This design was run with modified .lib files in place of the original ASAP7 PDK's. Gate delays, capacitances and power were changed (see the excerpt below), so these are not the results of the original ASAP7. The PDK's .lef, .gds and wire RC files are unchanged.

### src/rtl/nrdiv_pkg.sv
// Shared definitions for the sequential non-restoring divider:
// FSM state encoding and the counter-width helper.
package nrdiv_pkg;

  // Two-bit state encoding constants
  localparam logic [1:0] ST_IDLE = 2'd0;
  localparam logic [1:0] ST_ITER = 2'd1;
  localparam logic [1:0] ST_FIX  = 2'd2;
  localparam logic [1:0] ST_DONE = 2'd3;

  typedef enum logic [1:0] {
    IDLE = ST_IDLE,
    ITER = ST_ITER,
    FIX  = ST_FIX,
    DONE = ST_DONE
  } state_e;

  // Ceiling log2, used to size the iteration counter as clog2(WIDTH+1)
  function automatic int clog2(input int value);
    int res;
    res = 0;
    for (int i = 0; i < 31; i++) begin
      if ((32'sd1 <<< i) < value) begin
        res = i + 1;
      end
    end
    return res;
  endfunction

endpackage

### src/rtl/nr_divider_seq_add_sub.sv
// add_sub_n: N-bit ripple-carry adder/subtractor.
// m_i = 0 adds, m_i = 1 subtracts (b inverted, carry-in set).
module add_sub_n #(
  parameter int N = 5
) (
  input  logic [N-1:0] a_i,
  input  logic [N-1:0] b_i,
  input  logic         m_i,
  output logic [N-1:0] s_o
);

  logic [N-1:0] bx_s;
  logic [N-1:0] c_s;

  assign bx_s   = b_i ^ {N{m_i}};
  assign c_s[0] = m_i;

  for (genvar i = 0; i < N; i++) begin : g_bit
    assign s_o[i] = a_i[i] ^ bx_s[i] ^ c_s[i];
    if (i < N - 1) begin : g_carry
      assign c_s[i+1] = (a_i[i] & bx_s[i]) | (c_s[i] & (a_i[i] ^ bx_s[i]));
    end
  end

endmodule

### src/rtl/nr_divider_seq.sv
// nr_divider_seq: sequential non-restoring divider, one quotient bit per
// clock, valid/ready on both operand and result sides, divide-by-zero flag.
// Optional build macro NRDIV_SIGNED_EN selects two's-complement operands
// (magnitude division with truncating sign fix-up in FIX).
module nr_divider_seq
  import nrdiv_pkg::*;
#(
  parameter int WIDTH = 4
) (
  input  logic             clk,
  input  logic             rst,
  input  logic             in_valid,
  output logic             in_ready,
  input  logic [WIDTH-1:0] x,
  input  logic [WIDTH-1:0] y,
  output logic             out_valid,
  input  logic             out_ready,
  output logic [WIDTH-1:0] q,
  output logic [WIDTH-1:0] r,
  output logic             div0
);

  localparam int             CW       = clog2(WIDTH + 1);
  localparam logic [CW-1:0]  CNT_ONE  = {{(CW-1){1'b0}}, 1'b1};
  localparam logic [CW-1:0]  CNT_LAST = CW'(WIDTH - 1);
  localparam logic [WIDTH-1:0] ONE_W  = {{(WIDTH-1){1'b0}}, 1'b1};
  localparam logic [WIDTH-1:0] ZERO_W = {WIDTH{1'b0}};

  state_e             state_q, state_d;
  logic [CW-1:0]      cnt_q;
  logic [WIDTH:0]     a_q;
  logic [WIDTH-1:0]   qr_q;
  logic [WIDTH-1:0]   d_q;
  logic [WIDTH-1:0]   q_q, r_q;
  logic               div0_q;
  logic               in_ready_q, in_ready_d;
  logic               out_valid_q, out_valid_d;

  logic               accept_s;
  logic               y_zero_s;
  logic [WIDTH-1:0]   x_mag_s, y_mag_s;
  logic [WIDTH:0]     add_a_s, add_b_s, add_s_s;
  logic               add_m_s;
  logic [WIDTH:0]     a_fix_s;
  logic [WIDTH-1:0]   q_fix_s, r_fix_s;

  assign accept_s = in_valid & in_ready_q;
  assign y_zero_s = (y == ZERO_W);

`ifdef NRDIV_SIGNED_EN
  logic             neg_q_q;
  logic             neg_r_q;
  logic             x_neg_s, y_neg_s;
  logic [WIDTH-1:0] q_neg_s, r_neg_s;

  // Operand magnitudes for two's-complement inputs
  always_comb begin
    x_neg_s = x[WIDTH-1];
    y_neg_s = y[WIDTH-1];
    if (x_neg_s) begin
      x_mag_s = (~x) + ONE_W;
    end else begin
      x_mag_s = x;
    end
    if (y_neg_s) begin
      y_mag_s = (~y) + ONE_W;
    end else begin
      y_mag_s = y;
    end
  end

  // Capture result signs at accept; consumed by the FIX fix-up
  always_ff @(posedge clk) begin
    if (rst) begin
      neg_q_q <= 1'b0;
      neg_r_q <= 1'b0;
    end else if (state_q == IDLE && accept_s) begin
      neg_q_q <= x_neg_s ^ y_neg_s;
      neg_r_q <= x_neg_s;
    end else begin
      neg_q_q <= neg_q_q;
      neg_r_q <= neg_r_q;
    end
  end

  // Truncating-division sign fix-up of quotient and remainder
  always_comb begin
    q_neg_s = (~qr_q) + ONE_W;
    r_neg_s = (~a_fix_s[WIDTH-1:0]) + ONE_W;
    if (neg_q_q) begin
      q_fix_s = q_neg_s;
    end else begin
      q_fix_s = qr_q;
    end
    if (neg_r_q) begin
      r_fix_s = r_neg_s;
    end else begin
      r_fix_s = a_fix_s[WIDTH-1:0];
    end
  end
`else
  // Unsigned operands are their own magnitudes
  always_comb begin
    x_mag_s = x;
    y_mag_s = y;
  end

  // Unsigned results need no sign fix-up
  always_comb begin
    q_fix_s = qr_q;
    r_fix_s = a_fix_s[WIDTH-1:0];
  end
`endif

  // Shared adder operand select: shifted-A step in ITER, restore-add in FIX
  always_comb begin
    add_b_s = {1'b0, d_q};
    if (state_q == FIX) begin
      add_a_s = a_q;
      add_m_s = 1'b0;
    end else begin
      add_a_s = {a_q[WIDTH-1:0], qr_q[WIDTH-1]};
      add_m_s = ~a_q[WIDTH];
    end
  end

  add_sub_n #(
    .N (WIDTH + 1)
  ) u_add_sub (
    .a_i (add_a_s),
    .b_i (add_b_s),
    .m_i (add_m_s),
    .s_o (add_s_s)
  );

  // Remainder restore: a negative final partial remainder gets D added back
  always_comb begin
    if (a_q[WIDTH]) begin
      a_fix_s = add_s_s;
    end else begin
      a_fix_s = a_q;
    end
  end

  // FSM state register
  always_ff @(posedge clk) begin
    if (rst) begin
      state_q <= IDLE;
    end else begin
      state_q <= state_d;
    end
  end

  // FSM next-state logic
  always_comb begin
    state_d = state_q;
    case (state_q)
      IDLE: begin
        if (accept_s) begin
          if (y_zero_s) begin
            state_d = DONE;
          end else begin
            state_d = ITER;
          end
        end else begin
          state_d = IDLE;
        end
      end
      ITER: begin
        if (cnt_q == CNT_LAST) begin
          state_d = FIX;
        end else begin
          state_d = ITER;
        end
      end
      FIX: begin
        state_d = DONE;
      end
      DONE: begin
        if (out_valid_q && out_ready) begin
          state_d = IDLE;
        end else begin
          state_d = DONE;
        end
      end
      default: begin
        state_d = IDLE;
      end
    endcase
  end

  // FSM outputs: ready only in IDLE; valid one cycle after DONE entry until handshake
  always_comb begin
    in_ready_d = (state_d == IDLE);
    if (state_q == DONE && !(out_valid_q && out_ready)) begin
      out_valid_d = 1'b1;
    end else begin
      out_valid_d = 1'b0;
    end
  end

  // Registered handshake outputs
  always_ff @(posedge clk) begin
    if (rst) begin
      in_ready_q  <= 1'b1;
      out_valid_q <= 1'b0;
    end else begin
      in_ready_q  <= in_ready_d;
      out_valid_q <= out_valid_d;
    end
  end

  // Datapath: operand load, per-step shift/add-sub, result capture
  always_ff @(posedge clk) begin
    if (rst) begin
      a_q    <= {(WIDTH+1){1'b0}};
      qr_q   <= ZERO_W;
      d_q    <= ZERO_W;
      cnt_q  <= {CW{1'b0}};
      q_q    <= ZERO_W;
      r_q    <= ZERO_W;
      div0_q <= 1'b0;
    end else begin
      case (state_q)
        IDLE: begin
          if (accept_s) begin
            a_q   <= {(WIDTH+1){1'b0}};
            qr_q  <= x_mag_s;
            d_q   <= y_mag_s;
            cnt_q <= {CW{1'b0}};
            if (y_zero_s) begin
              q_q    <= {WIDTH{1'b1}};
              r_q    <= x;
              div0_q <= 1'b1;
            end
          end
        end
        ITER: begin
          a_q   <= add_s_s;
          qr_q  <= {qr_q[WIDTH-2:0], ~add_s_s[WIDTH]};
          cnt_q <= cnt_q + CNT_ONE;
        end
        FIX: begin
          a_q    <= a_fix_s;
          q_q    <= q_fix_s;
          r_q    <= r_fix_s;
          div0_q <= 1'b0;
        end
        DONE: begin
          a_q <= a_q;
        end
        default: begin
          a_q <= a_q;
        end
      endcase
    end
  end

  assign in_ready  = in_ready_q;
  assign out_valid = out_valid_q;
  assign q         = q_q;
  assign r         = r_q;
  assign div0      = div0_q;

endmodule
### config.mk
export PLATFORM = asap7
export DESIGN_NAME = nr_divider_seq
export DESIGN_NICKNAME = d
export VERILOG_FILES = /design/src/rtl/nrdiv_pkg.sv /design/src/rtl/nr_divider_seq_add_sub.sv /design/src/rtl/nr_divider_seq.sv
export SDC_FILE = /design/constraint.sdc
export NUM_CORES = 1
export LEC_CHECK = 0
export BUFFER_PORTS_ARGS = -buffer_cell BUFx2_ASAP7_75t_R
export CORE_MARGIN = 1.5
export CORE_UTILIZATION = 58
export CORNER = TC
export DETAILED_ROUTE_END_ITERATION = 10
export PLACE_DENSITY_LB_ADDON = 0.2
export SLEW_MARGIN = 25
export SYNTH_ARGS = -nofsm -noshare
export SYNTH_HDL_FRONTEND = slang
export SYNTH_SLANG_ARGS = --single-unit
export TC_NLDM_LIB_FILES = /design/modified/asap7sc7p5t_AO_RVT_TT_nldm_211120.lib /design/modified/asap7sc7p5t_INVBUF_RVT_TT_nldm_220122.lib /design/modified/asap7sc7p5t_OA_RVT_TT_nldm_211120.lib /design/modified/asap7sc7p5t_SIMPLE_RVT_TT_nldm_211120.lib /design/modified/asap7sc7p5t_SEQ_RVT_TT_nldm_220123.lib
### constraint.sdc
# times in ps, capacitances in fF
create_clock -name clk -period 450 [get_ports clk]
set_clock_uncertainty 20 [all_clocks]
set_input_delay 22.5 -clock clk [delete_from_list [all_inputs] [get_ports clk]]
set_output_delay 22.5 -clock clk [all_outputs]
set_load 1 [all_outputs]
### asap7_excerpts/config.mk
# Some lines of asap7/config.mk
# A value set with ?= is a default, which the design's own settings replace.
export DONT_USE_CELLS          = *x1p*_ASAP7* *xp*_ASAP7*
export DONT_USE_CELLS          += SDF* ICG*
export IO_PLACER_H             ?= M4
export IO_PLACER_V             ?= M5
export PLACE_DENSITY ?= 0.60
export MIN_ROUTING_LAYER       ?= M2
export MIN_CLK_ROUTING_LAYER   ?= M4
export MAX_ROUTING_LAYER       ?= M7
### asap7_excerpts/tech.lef
# Some lines of asap7/lef/asap7_tech_1x_201209.lef
LAYER M1
  TYPE ROUTING ;
  DIRECTION VERTICAL ;
  PITCH 0.036 ;
  WIDTH 0.018 ;
END M1
LAYER M2
  TYPE ROUTING ;
  DIRECTION HORIZONTAL ;
  WIDTH 0.018 ;
  PITCH 0.045 0.036 ;
END M2
LAYER M3
  TYPE ROUTING ;
  DIRECTION VERTICAL ;
  PITCH 0.036 ;
  WIDTH 0.018 ;
END M3
LAYER M4
  TYPE ROUTING ;
  DIRECTION HORIZONTAL ;
  PITCH 0.048 ;
  WIDTH 0.024 ;
END M4
LAYER M5
  TYPE ROUTING ;
  DIRECTION VERTICAL ;
  PITCH 0.048 ;
  WIDTH 0.024 ;
END M5
LAYER M6
  TYPE ROUTING ;
  DIRECTION HORIZONTAL ;
  PITCH 0.064 ;
  WIDTH 0.032 ;
END M6
LAYER M7
  TYPE ROUTING ;
  DIRECTION VERTICAL ;
  PITCH 0.064 ;
  WIDTH 0.032 ;
  TYPE ROUTING ;
  DIRECTION VERTICAL ;
END M7
# Some lines of asap7/lef/asap7sc7p5t_28_R_1x_220121a.lef
SITE asap7sc7p5t
  CLASS CORE ;
  SIZE 0.054 BY 0.270 ;
END asap7sc7p5t
### asap7_excerpts/setRC.tcl
# Some lines of asap7/setRC.tcl
# Resistance in kohm and capacitance in fF, per um of wire. Final timing uses extracted values instead.
set_layer_rc -layer M2 -resistance 4.62311E-02 -capacitance 1.84542E-01
set_layer_rc -layer M3 -resistance 3.63251E-02 -capacitance 1.53955E-01
set_layer_rc -layer M4 -resistance 2.03083E-02 -capacitance 1.89434E-01
set_layer_rc -layer M5 -resistance 1.93005E-02 -capacitance 1.71593E-01
set_layer_rc -layer M6 -resistance 1.18619E-02 -capacitance 1.76146E-01
set_layer_rc -layer M7 -resistance 1.25311E-02 -capacitance 1.47030E-01
set_wire_rc -signal -resistance 3.23151E-02 -capacitance 1.73323E-01
set_wire_rc -clock -resistance 5.13971E-02 -capacitance 1.44549E-01
### asap7_excerpts/modified/cells.lib
/* modified .lib (not the original values) */
/* Excerpt of the modified library that the flow read. Cells: for some kinds of gate, the type with
   the most instances after synthesis of the first run. It also covers part of the worst setup path
   after layout of the first run. Some of that path's arcs have their delay table, with only the
   index points near the path's slews and loads. Where several tables fit an arc's edges, the
   slowest sets its delay; tables that set no delay on this path are left out. Further tables are
   examples, with their first few index points only. Units and nominal conditions, the same in each
   file, are given once. Everything else is left out. */
/* /design/modified/asap7sc7p5t_AO_RVT_TT_nldm_211120.lib (modified) */
library (asap7sc7p5t_AO_RVT_TT_nldm_211120) {
  delay_model : table_lookup;
  capacitive_load_unit (1,ff);
  leakage_power_unit : "1pW";
  time_unit : "1ps";
  voltage_unit : "1V";
  nom_voltage : 0.7;
  lu_table_template (delay_template_7x7_x1) {
    variable_1 : input_net_transition;
    variable_2 : total_output_net_capacitance;
  }
  power_lut_template (power_template_7x7_x1) {
    variable_1 : input_transition_time;
    variable_2 : total_output_net_capacitance;
  }
  cell (AO21x1_ASAP7_75t_R) {
    area : 0.08748;
    leakage_power () {
      value : 175.933;
    }
    pin (Y) {
      direction : output;
      function : "(A1 * A2) + (B)";
      internal_power () {
        related_pin : "B";
        when : "(!A1 * !A2)";
        rise_power (power_template_7x7_x1) {
          index_1 ("5, 10");
          index_2 ("0.72, 1.44, 2.88");
          values ( \
            "0.0838898, 0.0872546, 0.0900094", \
            "0.080437, 0.0836117, 0.0864677" \
          );
        }
      }
    }
    pin (A1) {
      direction : input;
      capacitance : 0.550465;
    }
    pin (A2) {
      direction : input;
      capacitance : 0.56432;
    }
    pin (B) {
      direction : input;
      capacitance : 0.56503;
    }
  }
  cell (AOI21x1_ASAP7_75t_R) {
    area : 0.11664;
    pin (Y) {
      direction : output;
      function : "(!A1 * !B) + (!A2 * !B)";
      timing () {
        related_pin : "B";
        timing_sense : negative_unate;
        timing_type : combinational;
        when : "(A1 * !A2)";
        cell_rise (delay_template_7x7_x1) {
          index_1 ("10, 20, 40");
          index_2 ("0.72, 1.44");
          values ( \
            "12.5769, 15.7292", \
            "15.9222, 19.1777", \
            "20.5119, 24.9228" \
          );
        }
      }
    }
    pin (A1) {
      direction : input;
      capacitance : 1.10139;
    }
    pin (A2) {
      direction : input;
      capacitance : 0.953656;
    }
    pin (B) {
      direction : input;
      capacitance : 1.12303;
    }
  }
}
/* /design/modified/asap7sc7p5t_INVBUF_RVT_TT_nldm_220122.lib (modified) */
library (asap7sc7p5t_INVBUF_RVT_TT_nldm_211120) {
  lu_table_template (delay_template_7x7_x1) {
    variable_1 : input_net_transition;
    variable_2 : total_output_net_capacitance;
  }
  cell (BUFx2_ASAP7_75t_R) {
    area : 0.0729;
    leakage_power () {
      value : 365.622;
    }
    pin (Y) {
      direction : output;
      function : "A";
      timing () {
        related_pin : "A";
        timing_sense : positive_unate;
        timing_type : combinational;
        cell_rise (delay_template_7x7_x1) {
          index_1 ("5, 10");
          index_2 ("1.44, 2.88");
          values ( \
            "12.1688, 14.5512", \
            "13.4461, 15.7785" \
          );
        }
      }
    }
    pin (A) {
      direction : input;
      capacitance : 0.45948;
    }
  }
  cell (INVx1_ASAP7_75t_R) {
    area : 0.04374;
    leakage_power () {
      value : 83.3888;
    }
    pin (Y) {
      direction : output;
      function : "!A";
      timing () {
        related_pin : "A";
        timing_sense : negative_unate;
        timing_type : combinational;
        cell_fall (delay_template_7x7_x1) {
          index_1 ("20, 40, 80");
          index_2 ("1.44, 2.88");
          values ( \
            "15.3804, 21.162", \
            "20.496, 28.2707", \
            "27.2756, 38.1761" \
          );
        }
      }
    }
    pin (A) {
      direction : input;
      capacitance : 0.812106;
    }
  }
}
/* /design/modified/asap7sc7p5t_OA_RVT_TT_nldm_211120.lib (modified) */
library (asap7sc7p5t_OA_RVT_TT_nldm_211120) {
  lu_table_template (delay_template_7x7_x1) {
    variable_1 : input_net_transition;
    variable_2 : total_output_net_capacitance;
  }
  power_lut_template (power_template_7x7_x1) {
    variable_1 : input_transition_time;
    variable_2 : total_output_net_capacitance;
  }
  cell (OA211x2_ASAP7_75t_R) {
    area : 0.11664;
    leakage_power () {
      value : 405.622;
    }
    pin (Y) {
      direction : output;
      function : "(A1 * B * C) + (A2 * B * C)";
      internal_power () {
        related_pin : "C";
        when : "(!A1 * A2 * B)";
        rise_power (power_template_7x7_x1) {
          index_1 ("5, 10");
          index_2 ("1.44, 2.88");
          values ( \
            "0.138663, 0.143217", \
            "0.13721, 0.141868" \
          );
        }
      }
    }
    pin (A1) {
      direction : input;
      capacitance : 0.522258;
    }
    pin (A2) {
      direction : input;
      capacitance : 0.553092;
    }
    pin (B) {
      direction : input;
      capacitance : 0.421379;
    }
    pin (C) {
      direction : input;
      capacitance : 0.432766;
    }
  }
  cell (OAI22x1_ASAP7_75t_R) {
    area : 0.1458;
    pin (Y) {
      direction : output;
      function : "(!A1 * !A2) + (!B1 * !B2)";
      timing () {
        related_pin : "A1";
        timing_sense : negative_unate;
        timing_type : combinational;
        when : "(!A2 * B1 * !B2)";
        cell_rise (delay_template_7x7_x1) {
          index_1 ("10, 20, 40");
          index_2 ("0.72, 1.44");
          values ( \
            "12.8423, 16.1326", \
            "15.3764, 18.9673", \
            "19.0768, 23.32" \
          );
        }
      }
    }
    pin (A1) {
      direction : input;
      capacitance : 1.14519;
    }
    pin (A2) {
      direction : input;
      capacitance : 1.29277;
    }
    pin (B1) {
      direction : input;
      capacitance : 1.04726;
    }
    pin (B2) {
      direction : input;
      capacitance : 1.20032;
    }
  }
}
/* /design/modified/asap7sc7p5t_SIMPLE_RVT_TT_nldm_211120.lib (modified) */
library (asap7sc7p5t_SIMPLE_RVT_TT_nldm_211120) {
  lu_table_template (delay_template_7x7_x1) {
    variable_1 : input_net_transition;
    variable_2 : total_output_net_capacitance;
  }
  cell (AND3x1_ASAP7_75t_R) {
    area : 0.08748;
    leakage_power () {
      value : 128.973;
    }
    pin (Y) {
      direction : output;
      function : "(A * B * C)";
      timing () {
        related_pin : "A";
        timing_sense : positive_unate;
        timing_type : combinational;
        cell_rise (delay_template_7x7_x1) {
          index_1 ("5, 10");
          index_2 ("0.72, 1.44");
          values ( \
            "26.2838, 30.8227", \
            "27.8388, 32.4344" \
          );
        }
      }
    }
    pin (A) {
      direction : input;
      capacitance : 0.607448;
    }
    pin (B) {
      direction : input;
      capacitance : 0.569605;
    }
    pin (C) {
      direction : input;
      capacitance : 0.568859;
    }
  }
  cell (FAx1_ASAP7_75t_R) {
    area : 0.20412;
    leakage_power () {
      value : 337.381;
    }
    pin (CON) {
      direction : output;
      function : "(!A * !B) + (!A * !CI) + (!B * !CI)";
      timing () {
        related_pin : "CI";
        timing_sense : negative_unate;
        timing_type : combinational;
        when : "(!A * B)";
        cell_rise (delay_template_7x7_x1) {
          index_1 ("10, 20, 40, 80");
          index_2 ("0.72, 1.44");
          values ( \
            "13.4484, 17.338", \
            "15.4705, 19.4185", \
            "19.7534, 23.8412", \
            "25.7554, 31.2623" \
          );
        }
      }
    }
    pin (SN) {
      direction : output;
      function : "(A * B * !CI) + (A * !B * CI) + (!A * B * CI) + (!A * !B * !CI)";
    }
    pin (A) {
      direction : input;
      capacitance : 1.62599;
    }
    pin (B) {
      direction : input;
      capacitance : 1.77707;
    }
    pin (CI) {
      direction : input;
      capacitance : 1.33007;
    }
  }
  cell (NAND2x1_ASAP7_75t_R) {
    area : 0.08748;
    leakage_power () {
      value : 159.662;
    }
    pin (Y) {
      direction : output;
      function : "(!A) + (!B)";
      timing () {
        related_pin : "B";
        timing_sense : negative_unate;
        timing_type : combinational;
        cell_rise (delay_template_7x7_x1) {
          index_1 ("20, 40, 80");
          index_2 ("5.76, 11.52");
          values ( \
            "24.2468, 40.5316", \
            "29.6895, 45.8673", \
            "39.6766, 56.3661" \
          );
        }
      }
    }
    pin (A) {
      direction : input;
      capacitance : 1.18822;
    }
    pin (B) {
      direction : input;
      capacitance : 1.1884;
    }
  }
  cell (NOR2x1_ASAP7_75t_R) {
    area : 0.08748;
    leakage_power () {
      value : 141.148;
    }
    pin (Y) {
      direction : output;
      function : "(!A * !B)";
      timing () {
        related_pin : "B";
        timing_sense : negative_unate;
        timing_type : combinational;
        cell_fall (delay_template_7x7_x1) {
          index_1 ("5, 10, 20");
          index_2 ("0.72, 1.44");
          values ( \
            "6.76809, 9.03985", \
            "8.24541, 10.5029", \
            "10.6307, 13.499" \
          );
        }
      }
    }
    pin (A) {
      direction : input;
      capacitance : 1.3218;
    }
    pin (B) {
      direction : input;
      capacitance : 1.34268;
    }
  }
  cell (OR3x1_ASAP7_75t_R) {
    area : 0.08748;
    leakage_power () {
      value : 166.949;
    }
    pin (Y) {
      direction : output;
      function : "(A) + (B) + (C)";
      timing () {
        related_pin : "A";
        timing_sense : positive_unate;
        timing_type : combinational;
        cell_rise (delay_template_7x7_x1) {
          index_1 ("5, 10");
          index_2 ("0.72, 1.44");
          values ( \
            "14.7682, 18.1652", \
            "16.6282, 20.0187" \
          );
        }
      }
    }
    pin (A) {
      direction : input;
      capacitance : 0.603339;
    }
    pin (B) {
      direction : input;
      capacitance : 0.564123;
    }
    pin (C) {
      direction : input;
      capacitance : 0.564415;
    }
  }
  cell (XNOR2x2_ASAP7_75t_R) {
    area : 0.16038;
    pin (Y) {
      direction : output;
      function : "(A * B) + (!A * !B)";
      timing () {
        related_pin : "B";
        timing_sense : negative_unate;
        timing_type : combinational;
        when : "!A";
        cell_fall (delay_template_7x7_x1) {
          index_1 ("20, 40");
          index_2 ("1.44, 2.88");
          values ( \
            "44.3563, 48.5843", \
            "48.9077, 53.1301" \
          );
        }
      }
    }
    pin (A) {
      direction : input;
      capacitance : 0.904569;
    }
    pin (B) {
      direction : input;
      capacitance : 0.874524;
    }
  }
  cell (XOR2x2_ASAP7_75t_R) {
    area : 0.16038;
    leakage_power () {
      value : 437.91;
    }
    pin (Y) {
      direction : output;
      function : "(A * !B) + (!A * B)";
    }
    pin (A) {
      direction : input;
      capacitance : 0.856378;
    }
    pin (B) {
      direction : input;
      capacitance : 0.903989;
    }
  }
}
/* /design/modified/asap7sc7p5t_SEQ_RVT_TT_nldm_220123.lib (modified) */
library (asap7sc7p5t_SEQ_RVT_TT_nldm_220123) {
  lu_table_template (delay_template_7x7) {
    variable_1 : input_net_transition;
    variable_2 : total_output_net_capacitance;
  }
  power_lut_template (passive_power_template_7x1) {
    variable_1 : input_transition_time;
  }
  cell (DFFHQNx1_ASAP7_75t_R) {
    area : 0.2916;
    leakage_power () {
      value : 519.206;
    }
    pin (QN) {
      direction : output;
      function : "IQN";
      timing () {
        related_pin : "CLK";
        timing_sense : non_unate;
        timing_type : rising_edge;
        cell_rise (delay_template_7x7) {
          index_1 ("20, 40");
          index_2 ("2.88, 5.76");
          values ( \
            "54.3367, 65.5145", \
            "58.8801, 70.0542" \
          );
        }
      }
    }
    pin (CLK) {
      direction : input;
      capacitance : 0.621904;
      internal_power () {
        when : "(!D * !QN)";
        fall_power (passive_power_template_7x1) {
          index_1 ("5, 10, 20");
          values ( \
            "0.407424, 0.404988, 0.400799" \
          );
        }
      }
    }
    pin (D) {
      direction : input;
      capacitance : 0.732057;
    }
    ff (IQN,IQNN) {
      clocked_on : "CLK";
      next_state : "!D";
    }
  }
}
(results with the modified .lib)
### Yosys cells after proc, flatten, opt, wreduce, memory -nomap -nowiden

Cells that the tools add are included.
W data, S select, Z words.

| storage, ports and cells | value |
|---|---|
| logic and storage cells | 80 |
| bits of input ports | 12 |
| bits in registers | 29 |
| output and inout bits | 11 |

| cells by class | value |
|---|---|
| $add $sub $neg | 1 |
| equality and inequality tests | 6 |
| mux-type cells | 24 |
| reduce and logical (&&, ||, !) cells | 12 |
| bitwise logic cells | 27 |

Operators with widths:

| operator | number |
|---|---|
| $pmux W4 S2 | 3 |
| $mux W4 | 5 |
| $mux W5 | 3 |
| $pmux W5 S3 | 1 |
| $xor A1 B1 Y1 | 10 |
| $and A1 B1 Y1 | 9 |
| $mux W2 | 4 |
| $pmux W2 S4 | 1 |
| $pmux W3 S2 | 1 |
| $reduce_and A2 Y1 | 3 |
| $xor A4 B5 Y5 | 1 |
| $eq A2 B2 Y1 const B | 2 |
| $logic_not A2 Y1 | 2 |
| $logic_not A4 Y1 | 1 |
| $mux W1 | 4 |
| $ne A2 B2 Y1 const B | 2 |
| $or A1 B1 Y1 | 4 |
| $reduce_bool A2 Y1 | 2 |
| $add A3 B1 Y3 const B | 1 |
| $eq A3 B2 Y1 const B | 1 |
| $mux W3 | 1 |
| $not A1 Y1 | 3 |
| $reduce_and A3 Y1 | 1 |
| $eq A2 B1 Y1 const B | 1 |
| other kinds (3) | 4 |

### Depth between registers and ports, before layout

Gate-level depths: netlist of the first run.

| depth | value |
|---|---|
| depth in word-level cells | 15 |
| mapped depth | 13 |
| gate-level depth less buffers | 12 |

### By module

Synthesis of the first run repeated with hierarchy kept, for this count alone.

| second synthesis, totals | value |
|---|---|
| cells, all modules | 213 |
| area, all modules | 26.725 µm² |

Modules (own cells, without submodules):

| module | cells each | area an instance (µm²) | seq. area each (µm²) | times used |
|---|---|---|---|---|
| nr_divider_seq | 195 | 24.392 | 8.456 | 1 |
| add_sub_n | 18 | 2.333 | 0.000 | 1 |

### Worst setup path before layout of the first run

Ideal clock, no wire load.

| path | value |
|---|---|
| kind | flip-flop to flip-flop |
| start | register state_q[0] |
| end | register qr_q[0], in the netlist q_fix_s[0] |
| setup time | 17.1 ps |
| data arrival time | 363.6 ps |
| buffers on the path | 2 |
| slack | 49.3 ps |
| required time | 412.9 ps |
| clock period less this slack | 400.7 ps |
| cell stages (with the launch flop) | 14 |
| path through | DFFHQNx1 BUFx4f BUFx2 NAND2x1 AOI211x1 AOI21x1 FAx1 FAx1 INVx1 FAx1 XNOR2x2 XOR2x2 NOR2x1 OAI22x1 |

| on the way | value |
|---|---|
| word-level cells in the longest chain between the ends | 15 |
| elaborated cells on any way between the ends | 29 |
| classes of those cells | 3 x eq/ne; 3 x mux; 20 x bitwise; 3 x reduce/logical |

Ends and longest elaborated chain:

| item | line | RTL |
|---|---|---|
| start, declared | nr_divider_seq.sv:29 | `state_e state_q, state_d;` |
| start signal, assigned | nr_divider_seq.sv:150 | `state_q <= state_d;` |
| $eq A2 B2 Y1 | nr_divider_seq.sv:118 | `if (state_q == FIX) begin` |
| $mux W1 | nr_divider_seq.sv:118 |  |
| $xor A4 B5 Y5 | nr_divider_seq_add_sub.sv:15 | `assign bx_s = b_i ^ {N{m_i}};` |
| $xor A1 B1 Y1 | nr_divider_seq_add_sub.sv:21 | `assign c_s[i+1] = (a_i[i] & bx_s[i]) \| (c_s[i] & (a_i[i] ^ bx_s[i]));` |
| $and A1 B1 Y1 | nr_divider_seq_add_sub.sv:21 |  |
| $or A1 B1 Y1 | nr_divider_seq_add_sub.sv:21 |  |
| $and A1 B1 Y1 | nr_divider_seq_add_sub.sv:21 |  |
| $or A1 B1 Y1 | nr_divider_seq_add_sub.sv:21 |  |
| $and A1 B1 Y1 | nr_divider_seq_add_sub.sv:21 |  |
| $or A1 B1 Y1 | nr_divider_seq_add_sub.sv:21 |  |
| $and A1 B1 Y1 | nr_divider_seq_add_sub.sv:21 |  |
| $or A1 B1 Y1 | nr_divider_seq_add_sub.sv:21 |  |
| $xor A1 B1 Y1 | nr_divider_seq_add_sub.sv:19 | `assign s_o[i] = a_i[i] ^ bx_s[i] ^ c_s[i];` |
| $not A1 Y1 | nr_divider_seq.sv:240 | `qr_q <= {qr_q[WIDTH-2:0], ~add_s_s[WIDTH]};` |
| $pmux W4 S2 | nr_divider_seq.sv:224 | `case (state_q)` |
| end signal, assigned | nr_divider_seq.sv:228 | `qr_q <= x_mag_s;` |
| end signal, assigned | nr_divider_seq.sv:240 |  |
| end, declared | nr_divider_seq.sv:32 | `logic [WIDTH-1:0] qr_q;` |

Several ways; a longest one is shown, not always the timed one.
A chain may end at the register's enable or synchronous reset.

### Worst setup path in the final report of the first run

| path | value |
|---|---|
| start | register state_q[1] |
| end | register qr_q[0], in the netlist q_fix_s[0] |

The elaborated chain is that of the path after synthesis.

### Use of the excerpt's cells after synthesis of the first run

Instances and area:

| library cell | number | area (µm²) |
|---|---|---|
| DFFHQNx1 | 29 | 8.456 |
| INVx1 | 23 | 1.006 |
| AO21x1 | 15 | 1.312 |
| OA211x2 | 14 | 1.633 |
| AND3x1 | 10 | 0.875 |
| BUFx2 | 10 | 0.729 |
| NAND2x1 | 9 | 0.787 |
| AOI21x1 | 8 | 0.933 |
| NOR2x1 | 8 | 0.700 |
| OR3x1 | 7 | 0.612 |
| XOR2x2 | 5 | 0.802 |
| FAx1 | 3 | 0.612 |
| XNOR2x2 | 2 | 0.321 |
| OAI22x1 | 1 | 0.146 |
| types not in the excerpt (21) | 55 | 7.130 |
| total | 199 | 26.054 |

### Worst setup path after layout of the first run, arc by arc

Loads are pin plus wire capacitance. Wire resistance can move a delay away from a plain table lookup.

| start of the path | value |
|---|---|
| kind | flip-flop to flip-flop |
| clock arrival at the launching flip-flop | 35.2 ps |

Arc by arc:

| library cell | pins | transitions | input wire delay (ps) | input slew (ps) | output load (fF) | cell delay (ps) | arrival at the output (ps) |
|---|---|---|---|---|---|---|---|
| DFFHQNx1 | CLK->QN | rise->rise | 0.0 | 23.7 | 3.78 | 58.5 | 93.7 |
| INVx4 | A->Y | rise->fall | 0.4 | 38.5 | 15.15 | 30.2 | 124.3 |
| NAND2x1 | B->Y | fall->rise | 2.6 | 41.8 | 7.47 | 34.8 | 161.7 |
| AOI211x1 | A2->Y | rise->fall | 0.3 | 54.8 | 1.30 | 35.1 | 197.0 |
| AOI21x1 | B->Y | fall->rise | 0.2 | 38.2 | 1.39 | 24.1 | 221.3 |
| FAx1 | CI->CON | rise->fall | 0.1 | 27.4 | 1.43 | 17.1 | 238.5 |
| FAx1 | CI->CON | fall->rise | 0.1 | 21.8 | 0.85 | 16.6 | 255.1 |
| INVx1 | A->Y | rise->fall | 0.0 | 24.9 | 1.49 | 16.8 | 272.0 |
| FAx1 | CI->CON | fall->rise | 0.1 | 18.5 | 0.91 | 16.2 | 288.3 |
| XNOR2x2 | B->Y | rise->fall | 0.1 | 25.2 | 2.54 | 48.7 | 337.0 |
| XOR2x2 | B->Y | fall->rise | 0.2 | 18.5 | 1.42 | 43.1 | 380.3 |
| NOR2x1 | B->Y | rise->fall | 0.1 | 15.1 | 1.21 | 11.2 | 391.6 |
| OAI22x1 | A1->Y | fall->rise | 0.1 | 19.3 | 0.77 | 15.4 | 407.1 |

| end of the path | value |
|---|---|
| data arrival time | 407.2 ps |
| required time | 453.2 ps |
| slack | 46.0 ps |

(results with the modified .lib)
==> results of run 1 <==
-- state kept, by name (all words and copies together), names as in the netlist --
signal     flops
a_q            5
d_q            4
q              4
q_fix_s        4
r              4
cnt_q          3
state_q        2
div0           1
in_ready       1
out_valid      1
-- cell type report --
cell class                 instances  area [µm²]  area share (%)
inverter                          26       1.225           4.158
clock inverter                     1     0.07290          0.2475
multi-input combinational        131       15.29           51.93
sequential                        29       8.456           28.71
clock buffer                       7      0.6853           2.327
timing repair buffer              31       2.318           7.871
tap                               48       1.400           4.752
-- cell usage after synthesis, drive strengths merged --
| cell | count |
|---|---|
| DFFHQN | 29 |
| INV | 26 |
| AO21 | 15 |
| OA211 | 14 |
| BUF | 13 |
| AND3 | 10 |
| NAND2 | 10 |
| NOR2 | 9 |
| AND2 | 8 |
| AOI21 | 8 |
| OA21 | 8 |
| OR3 | 7 |
| OAI21 | 6 |
| AOI221 | 5 |
| XOR2 | 5 |
| OA31 | 4 |
| AOI211 | 3 |
| FA | 3 |
| OR2 | 3 |
| OR4 | 3 |
| AND4 | 2 |
| OA22 | 2 |
| XNOR2 | 2 |
| AND5 | 1 |
| NOR3 | 1 |
| OAI22 | 1 |
| OR5 | 1 |
-- critical path: stages, from the launching register on --
cell      delay (ps)
DFFHQNx1          59
INVx4             30
NAND2x1           35
AOI211x1          35
AOI21x1           24
FAx1              17
FAx1              17
INVx1             17
FAx1              16
XNOR2x2           49
XOR2x2            43
NOR2x1            11
OAI22x1           15
-- power groups by stage --
stage | clock network [W] | logic, W | registers (W)
global placement | 0 | 0.0000696 | 0.0000710
detailed placement | 0 | 0.0000704 | 0.0000711
CTS | 0.0000571 | 0.0000713 | 0.0000689
global route | 0.0000591 | 0.0000751 | 0.0000694
finish | 0.0000570 | 0.0000717 | 0.0000689
floorplan | 0 | 0.0000650 | 0.0000683
-- kinds of logic (layout without fill, tap and decap cells) --
kind of cell             count (synthesis)  after routing  synth area share, %
buffers and inverters                   39             65                8.842
AO/OA/AOI/OAI                           66             66                31.67
XOR/XNOR                                 7              7                4.309
AND/OR/NAND/NOR                         55             55                20.37
flip-flops                              29             29                32.46
adder cells (fa/ha/maj)                  3              3                2.350
-- placed cells by master, fill, tap and decap left out, drive strengths merged, types with 2 or more instances in the layout --
master,n
AND4,2
INV,27
OA31,4
XNOR2,2
FA,3
OA211,14
OA22,2
AND3,10
AO21,15
DFFHQN,29
OA21,8
OR3,7
AOI221,5
OAI21,6
AOI211,3
OR4,3
AND2,8
BUF,38
AOI21,8
NOR2,9
OR2,3
NAND2,10
XOR2,5
-- metal layers --
metal	up-vias	wire, µm
M7	-	0
M6	0	0
M5	0	9
M4	12	46
M3	115	251
M2	1015	186
M1	735	-
-- stage by stage --
stage / util (%) / setup WS, ps / instances
finish: 68.43 / 46.02 / 273
global route: 68.43 / 34.05 / 273
detailed placement: 65.82 / 49.95 / 260
floorplan: - / 49.33 / 199
global placement: 65.82 / 54.91 / 260
CTS: 68.09 / 46.27 / 271
-- how the worst min path moves through the flow --
stage | start | endpoint | slack (ps) | depth (start not counted)
floorplan | rst | in_ready | 12 | 1
global placement | rst | state_q[0] | 31 | 2
detailed placement | rst | div0 | 31 | 2
CTS | y[3] | d_q[3] | 0.4 | 2
global route | y[1] | d_q[1] | 0.08 | 2
finish | y[1] | d_q[1] | 2 | 2
-- what timing repair did --
action | in CTS | in global routing
hold buffers | 3 | 2
endpoints found under the setup margin | 0 | 0
endpoints found under the hold margin | 11 | 2
==> results.md, run 1 <==
- Worst Reg2Reg Path Length in Cells: 12
- Crit path launch: state_q[1]
- Synth top area share: 32.46%
- Synth Net Count: 214
- Initial Utilization: between 60 and 70%
- Clock Latency Late Sink: 36 ps
- Wirelength per Cell: 1.806 µm
- Die area: 94.13 µm²
- Number of max-cap violations: 0
- Clock Pin Slew Worst Setup and Hold Paths: around 24 ps
- #FFs+latches synth: 29
- First-pass GRT wire length: 816 µm
- Vias in the first global route: approximately 1800
- Post-synthesis sequential area ratio: roughly a third
- Path category of the worst min-delay check: in2reg
- GRT busiest layer: M2
- Max VDD drop: 1502 µV
- Area growth from synthesis to layout: 13.04%
- Final setup viols: 0
- Kind of critical path: reg2reg
- Post-route ant nets: 0
- GRT M4 Usage: 2.682%
- Nets: 239
- GPL Wtd Cong: 0.5095
- Pin count of the biggest net entering global routing: 20
- Fmax: 2.475 GHz
- Placed inst area: ~28 µm²
- Post-cts resize count: 0
- Cell Area, Synth: 26.05 µm²
- Root Driver: BUFx2
- WP data arrival: 407 ps
- Port bufs: 22
- Htree depth: 2
- Worst-Margin Slew: 142.4 ps
- Via count: ~1900
- Final Max Slew Viols: 0
- Rows: 24
- Fillers: 228
- Critical R2R Capture: q_fix_s[0]
- CORE AREA: ~43 µm²
- DRC: 0
- Leading area contributor after synthesis: DFFHQNx1
- GRT M2 Usage: 13.60%
- Psw: approximately 0.00008 W
- Crit path time final: just over 400 ps
- Hold Slack: 1.971 ps
- Crit-path max FO: 19
- DRT Pass-1 Iters: 4
- Status: finished, final reports clean
- CP startpoint kind: flip-flop
- Syn Inst Count: 199
- All-layer global routing usage: between 6 and 7%
- Post-CTS Setup Repair Bufs: 0
- Setup TNS: 0 ps
- CTS sink count: 29
- Synthesized area per cell: around 0.13 µm²
- Comb pwr share: 36.3%
- Fin area: 29.45 µm²
- Flop pwr share: roughly a third
- Worst setup path end: q_fix_s[0]
- Top cells by area, synth: DFFHQNx1 32%, OA211x2 6.3%, AO21x1 5.0%, AOI221x1 3.9%, INVx1 3.9%
- Final WL: 493 µm
- Crit Reg-Reg Startpoint: state_q[1]
- Drt via density: 6.875
- CTS buffer count: 5
- TritonCTS clock tree: done
- Switching share of power: between 40 and 50%
- Die height: 9.702 µm
- Tot Pwr: 0.0001976 W
- I/O pin cnt: 23
- Diode count: 0
- Clock network power share: 28.8%
- Clock Tree Buf Depth: 2
- PD cells: 6708 nW/µm²
- RSZ-0062 raised after global routing: no
- Worst Setup End Kind: flip-flop
- Internal cell power: roughly 0.00012 W
- Leak pwr: 52.00 nW
- M3 Track Usage GR: 13.20%
- Final Hold Vio Count: 0
- Die W: about 9.7 µm
- Req. time, crit path: 453 ps
- Count of cell types in the netlist: 35
- Final period utilization: between 80% and 90%
- Iteration-0 DRC Markers: 64
- R2R setup slack: between 40 and 50 ps
- Grt ovf: 0
- Post-DP HPWL: 369.2 µm
- YS warnings: 1
- Slew HR: a little under three fifths
- Fraction of layout cells with a size suffix above 1: 40.44%
(Power assumes the default switching activity.)
==> run 2, diff against run 1 <==
--- a/config.mk
+++ b/config.mk
@@ -7,7 +7,7 @@
 export LEC_CHECK = 0
 export BUFFER_PORTS_ARGS = -buffer_cell BUFx2_ASAP7_75t_R
 export CORE_MARGIN = 1.5
-export CORE_UTILIZATION = 58
+export CORE_UTILIZATION = 40
 export CORNER = TC
 export DETAILED_ROUTE_END_ITERATION = 10
 export PLACE_DENSITY_LB_ADDON = 0.2
(results with the modified .lib)
==> run 2 against run 1 <==
  * Sequential power barely moved
  * Design area rose by 1.3%
  * Sequential cell count did not move
  * Wire length rose by 2.8%
  * Global-route usage fell by 1.2 points
  * Largest cell class unchanged
  * Non-clock buffer count rose by 1
  * Via count fell by 2.1%
  * Total power barely moved
  * Sequential share of layout area fell by 0.36 points
==> results.md, run 2 (synthesis results as in run 1) <==
- CORE AREA: 63.00 µm²
- I/O pin cnt: 23
- Via count: 1837
- Fraction of layout cells with a size suffix above 1: 40.71%
- RSZ-0062 raised after global routing: no
- Final setup viols: 0
- Die height: 11.07 µm
- Status: finished, final reports clean
- Slowest-stage cell, CP: DFFHQNx1
- CP max stage delay: approximately 58 ps
- CP cell instances: INVx4, NAND2x1, AOI211x1, AOI21x1, FAx1, FAx1, INVx1, FAx1, XNOR2x2, XOR2x2, NOR2x1, OAI22x1
- DRT Pass-1 Iters: 2
- Post-cts resize count: 0
- TritonCTS clock tree: done
- Root Driver: BUFx2
- Buf/Inv on CP: 2
- Worst Reg2Reg Path Length in Cells: 12
- Iteration-0 DRC Markers: 30
- Worst Setup End Kind: flip-flop
- Clock Pin Slew Worst Setup and Hold Paths: approximately 24 ps
- Clock Latency Late Sink: 36 ps
- Number of max-cap violations: 0
- Kind of critical path: reg2reg
- Final Hold Vio Count: 0
- Setup TNS: 0 ps
- Max VDD drop: 1343 µV
- Vias in the first global route: 1680
- Top reg by flops: a_q
- Post-route ant nets: 0
- Initial Utilization: 41.36%
- Drt via density: 6.468
- Cell count of the worst hold path: 3
- Largest delay share family, worst path: XOR/XNOR gates
- Most used cell, CP: FAx1
- First-pass GRT wire length: 825 µm
- Critical R2R Capture: q_fix_s[0]
- Clock Tree Buf Depth: 2
- Path category of the worst min-delay check: in2reg
- Final Max Slew Viols: 0
- Rows: 29
- CTS buffer count: 5
- Diode count: 0
- GPL Wtd Cong: approximately 0.52
- Die W: approximately 11 µm
- All-layer global routing usage: around 5.2%
- Grt ovf: 0
- Final period utilization: 90.27%
- Wirelength per Cell: roughly 1.8 µm
- Most common cell after layout, fill and taps aside: BUFx2
- Nets: 240
- Final setup margin: 43.76 ps
- DRC: 0
- Fmax: 2.462 GHz
- Slew HR: 62.26%
- Pin count of the biggest net entering global routing: 20
- Crit-path max FO: 19
- Area growth from synthesis to layout: 14.50%
- R2R setup slack: 44 ps
- PD cells: 6628 nW/µm²
- Crit path time final: between 400 and 500 ps
- Die area: ~120 µm²
- Req. time, crit path: about 450 ps
- Setup slack at placement: 46.53 ps
- Port bufs: 22
- Final WL: 507 µm
- WHS Endpoint: div0
- Htree depth: 2
- Post-DP HPWL: 377.3 µm
- Placed insts: 271
- CTS sink count: 29
- Hold Startpoint: rst
- Commonest cells after routing, fill and taps aside: 32 x BUFx2, 29 x DFFHQNx1, 23 x INVx1
- Worst-Margin Slew: 120.8 ps
- Fin area: 29.83 µm²
- WP data arrival: 411 ps
- Leak pwr: ~52 nW
- Max reg flops: 5
- Crit Reg-Reg Startpoint: state_q[1]
- Tot Pwr: 0.0001977 W
- Layout Cells excl Fill: about 280
- CP startpoint kind: flip-flop
- Placed inst area: 28.71 µm²
## run 2: tightest hold or removal path: stages
cell	delay, ps
BUFx2	9
BUFx2	23
AOI21x1	14
## run 2: stage by stage
stage	utilization (%)	hold slack [ps]
global placement	45.57	32.65
detailed placement	45.57	32.62
floorplan	-	11.63
global route	47.35	1.008
CTS	47.12	0.04689
finish	47.35	1.598
## run 2: final cells by class
| cell class | count | area, µm² |
|---|---|---|
| Fill cell | 327 | 33.17 |
| Multi-Input combinational cell | 131 | 15.29 |
| Sequential cell | 29 | 8.456 |
| Timing Repair Buffer | 32 | 2.406 |
| Tap cell | 58 | 1.691 |
| Inverter | 26 | 1.225 |
| Clock buffer | 7 | 0.6853 |
| Clock inverter | 1 | 0.07290 |
## run 2: how the worst max path moves through the flow
stage                    start         end  slack, ps  cells after the start
floorplan           state_q[0]  q_fix_s[0]         49                     13
global placement    state_q[1]  q_fix_s[0]         52                     12
detailed placement  state_q[1]  q_fix_s[0]         47                     12
CTS                 state_q[1]  q_fix_s[0]         45                     12
global route        state_q[1]  q_fix_s[0]         27                     12
finish              state_q[1]  q_fix_s[0]         44                     12
## run 2: metal layers
| layer | track usage [%] | routed length, µm | vias to the layer above |
|---|---|---|---|
| M7 | 0 | 0 | - |
| M6 | 0 | 0 | 0 |
| M5 | 1.484 | 10 | 0 |
| M4 | 2.221 | 52 | 12 |
| M3 | 9.182 | 229 | 97 |
| M2 | 12.79 | 214 | 991 |
| M1 | - | - | 737 |
## run 2: repair_timing
item,CTS,global route
hold buffers,3,2
setup buffers,0,0
endpoints found under the hold margin,12,2
## run 2: power breakdown
| group | internal, W | switching (W) | leakage [nW] |
|---|---|---|---|
| clock network | 0.0000253 | 0.0000321 | 2.27 |
| logic | 0.0000323 | 0.0000388 | 35.4 |
| registers | 0.0000610 | 0.00000821 | 14.6 |
| total | 0.000119 | 0.0000791 | 52.3 |
==> run 3, diff against run 2 <==
--- a/config.mk
+++ b/config.mk
@@ -10,7 +10,7 @@
 export CORE_UTILIZATION = 40
 export CORNER = TC
 export DETAILED_ROUTE_END_ITERATION = 10
-export PLACE_DENSITY_LB_ADDON = 0.2
+export GPL_ROUTABILITY_DRIVEN = 0
 export SLEW_MARGIN = 25
 export SYNTH_ARGS = -nofsm -noshare
 export SYNTH_HDL_FRONTEND = slang
==> constraint.sdc (replaced) <==
# times in ps, capacitances in fF
create_clock -name clk -period 450 [get_ports clk]
set_clock_uncertainty 20 [all_clocks]
set_input_delay 135 -clock clk [delete_from_list [all_inputs] [get_ports clk]]
set_output_delay 135 -clock clk [all_outputs]
set_load 1 [all_outputs]
(results with the modified .lib)
==> run 3 against run 2 <==
  * First-iteration DRC count decreased by 23%
  * Total power increased by 8.3%
  * Sequential cell count unchanged
  * Final cell count decreased by 1.4%
  * Hold slack improved by 31 ps
  * Sequential power decreased by 0.9%
  * Critical path depth unchanged
  * Setup slack improved by 3.3 ps
  * Utilization increased by 0.093 points
  * Combinational power about the same
  * Count of clock-buffer cells in the layout increased by 1
  * Largest cell class unchanged
==> results.md, run 3 (synthesis results as in run 1) <==
- Crit path launch: state_q[1]
- Buf/Inv on CP: 2
- CORE AREA: roughly 63 µm²
- Largest delay share family, worst path: XOR/XNOR gates
- Worst-Margin Slew: 65.20 ps
- Top reg by flops: a_q
- Kind of critical path: reg2reg
- Post-cts resize count: 0
- RSZ-0062 raised after global routing: no
- Grt ovf: 0
- Post-route ant nets: 0
- CTS buffer count: 5
- Status: finished, final reports clean
- PD cells: 7166 nW/µm²
- Port bufs: 22
- CP startpoint kind: flip-flop
- Worst setup path end: q_fix_s[0]
- Htree depth: 2
- Crit-path max FO: 19
- Final period utilization: about 90%
- Critical R2R Capture: q_fix_s[0]
- Clock Latency Late Sink: 36 ps
- Number of max-cap violations: 0
- TritonCTS clock tree: done
- Commonest cells after routing, fill and taps aside: 29 x DFFHQNx1, 27 x BUFx2, 23 x INVx1
- Most common cell after layout, fill and taps aside: DFFHQNx1
- Cts-stage hold buffer count: 0
- Diode count: 0
- Worst Setup End Kind: flip-flop
- Top Metal Used: M5
- Final Max Slew Viols: 0
- Die height: 11.07 µm
- Wirelength per Cell: approximately 1.7 µm
- R2R setup slack: 47 ps
- Fraction of layout cells with a size suffix above 1: about two fifths
- Final setup viols: 0
- Final Hold Vio Count: 0
- M3 wire length: 220 µm
- Final WL: 488 µm
- All-layer global routing usage: 5.266%
- Leak pwr: approximately 53 nW
- DRT Pass-1 Iters: 3
- Iteration-0 DRC Markers: 23
- Tot Pwr: 0.0002142 W
- Pin count of the biggest net entering global routing: 20
- CP cell instances: INVx4, NAND2x1, AOI211x1, AOI21x1, FAx1, FAx1, INVx1, FAx1, XNOR2x2, XOR2x2, NOR2x1, OAI22x1
- Post-DP HPWL: 377.6 µm
- Vias in the first global route: ~1700
- Clock Pin Slew Worst Setup and Hold Paths: 24 ps
- Most used cell, CP: FAx1
- Drt via density: 6.389
- I/O pin cnt: 23
- Area growth from synthesis to layout: 14.72%
- Worst Reg2Reg Path Length in Cells: 12
- Die W: 11.07 µm
- Clock Tree Buf Depth: 2
- Post-CTS Setup Repair Bufs: 0
- Fmax: roughly 2.5 GHz
- Initial Utilization: 41.36%
- DRC: 0
- Stages on the worst setup path: 12
- Path category of the worst min-delay check: reg2reg
- Slowest-stage cell, CP: DFFHQNx1
- WP data arrival: 406 ps
- Slew HR: 79.62%
- CTS sink count: 29
- CP max stage delay: 59 ps
- Rows: 29
- Root Driver: BUFx2
- Crit path time final: 403.0 ps
- Nets: about 240
- Max reg flops: 5
- M2 wire length: 224 µm
- Req. time, crit path: 453 ps
- Crit Reg-Reg Startpoint: state_q[1]
- Die area: about 120 µm²
- M4 WL: 30 µm
- First-pass GRT wire length: 828 µm
- Max VDD drop: approximately 1700 µV
- Setup TNS: 0 ps
- Via count: 1789
run 3: cell count changes in the layout (fill, tap and decap cells not counted), sizes merged:
cell / before / now
BUF: 39 / 36
INV: 27 / 26
run 3: where the power goes:
part / internal [W] / switching (W) / total, W / leakage (nW)
combinational: 0.0000321 / 0.0000392 / 0.0000713 / 34.8
clock: 0.0000423 / 0.0000320 / 0.0000742 / 3.93
sequential: 0.0000610 / 0.00000764 / 0.0000686 / 14.6
total: 0.000135 / 0.0000788 / 0.000214 / 53.3
run 3: worst min path at each step:
stage | from | end | slack (ps) | depth (start not counted)
2_1_floorplan | q[0] | q[0] | 32 | 1
6_report | q[3] | q[3] | 33 | 1
4_1_cts | q[3] | q[3] | 34 | 1
3_3_place_gp | q[1] | q[1] | 33 | 1
5_1_grt | q[3] | q[3] | 35 | 1
3_5_place_dp | q[3] | q[3] | 34 | 1
run 3: per-stage QoR:
step	instances	utilization, %	setup WS, ps	instance area [µm²]	hold slack [ps]
floorplan	199	-	49.33	26.05	31.60
global placement	272	45.71	53.42	28.80	33.42
detailed placement	272	45.71	50.26	28.80	34.03
CTS	280	47.44	46.15	29.89	33.71
global route	280	47.44	29.10	29.89	34.54
finish	280	47.44	47.03	29.89	33.05
run 3: area by class of cell:
class	instances	area (µm²)
fillers	339	33.11
clock buffers	8	1.094
multi-input cells	131	15.29
inverters	26	1.225
well taps	58	1.691
repair buffers	28	2.129
flip-flops and latches	29	8.456
run 3: metal layers:
metal	vias to the layer above	track usage, %
M3	76	9.531
M4	13	1.927
M6	0	0
M1	729	-
M2	971	12.63
M7	-	0
M5	0	1.653
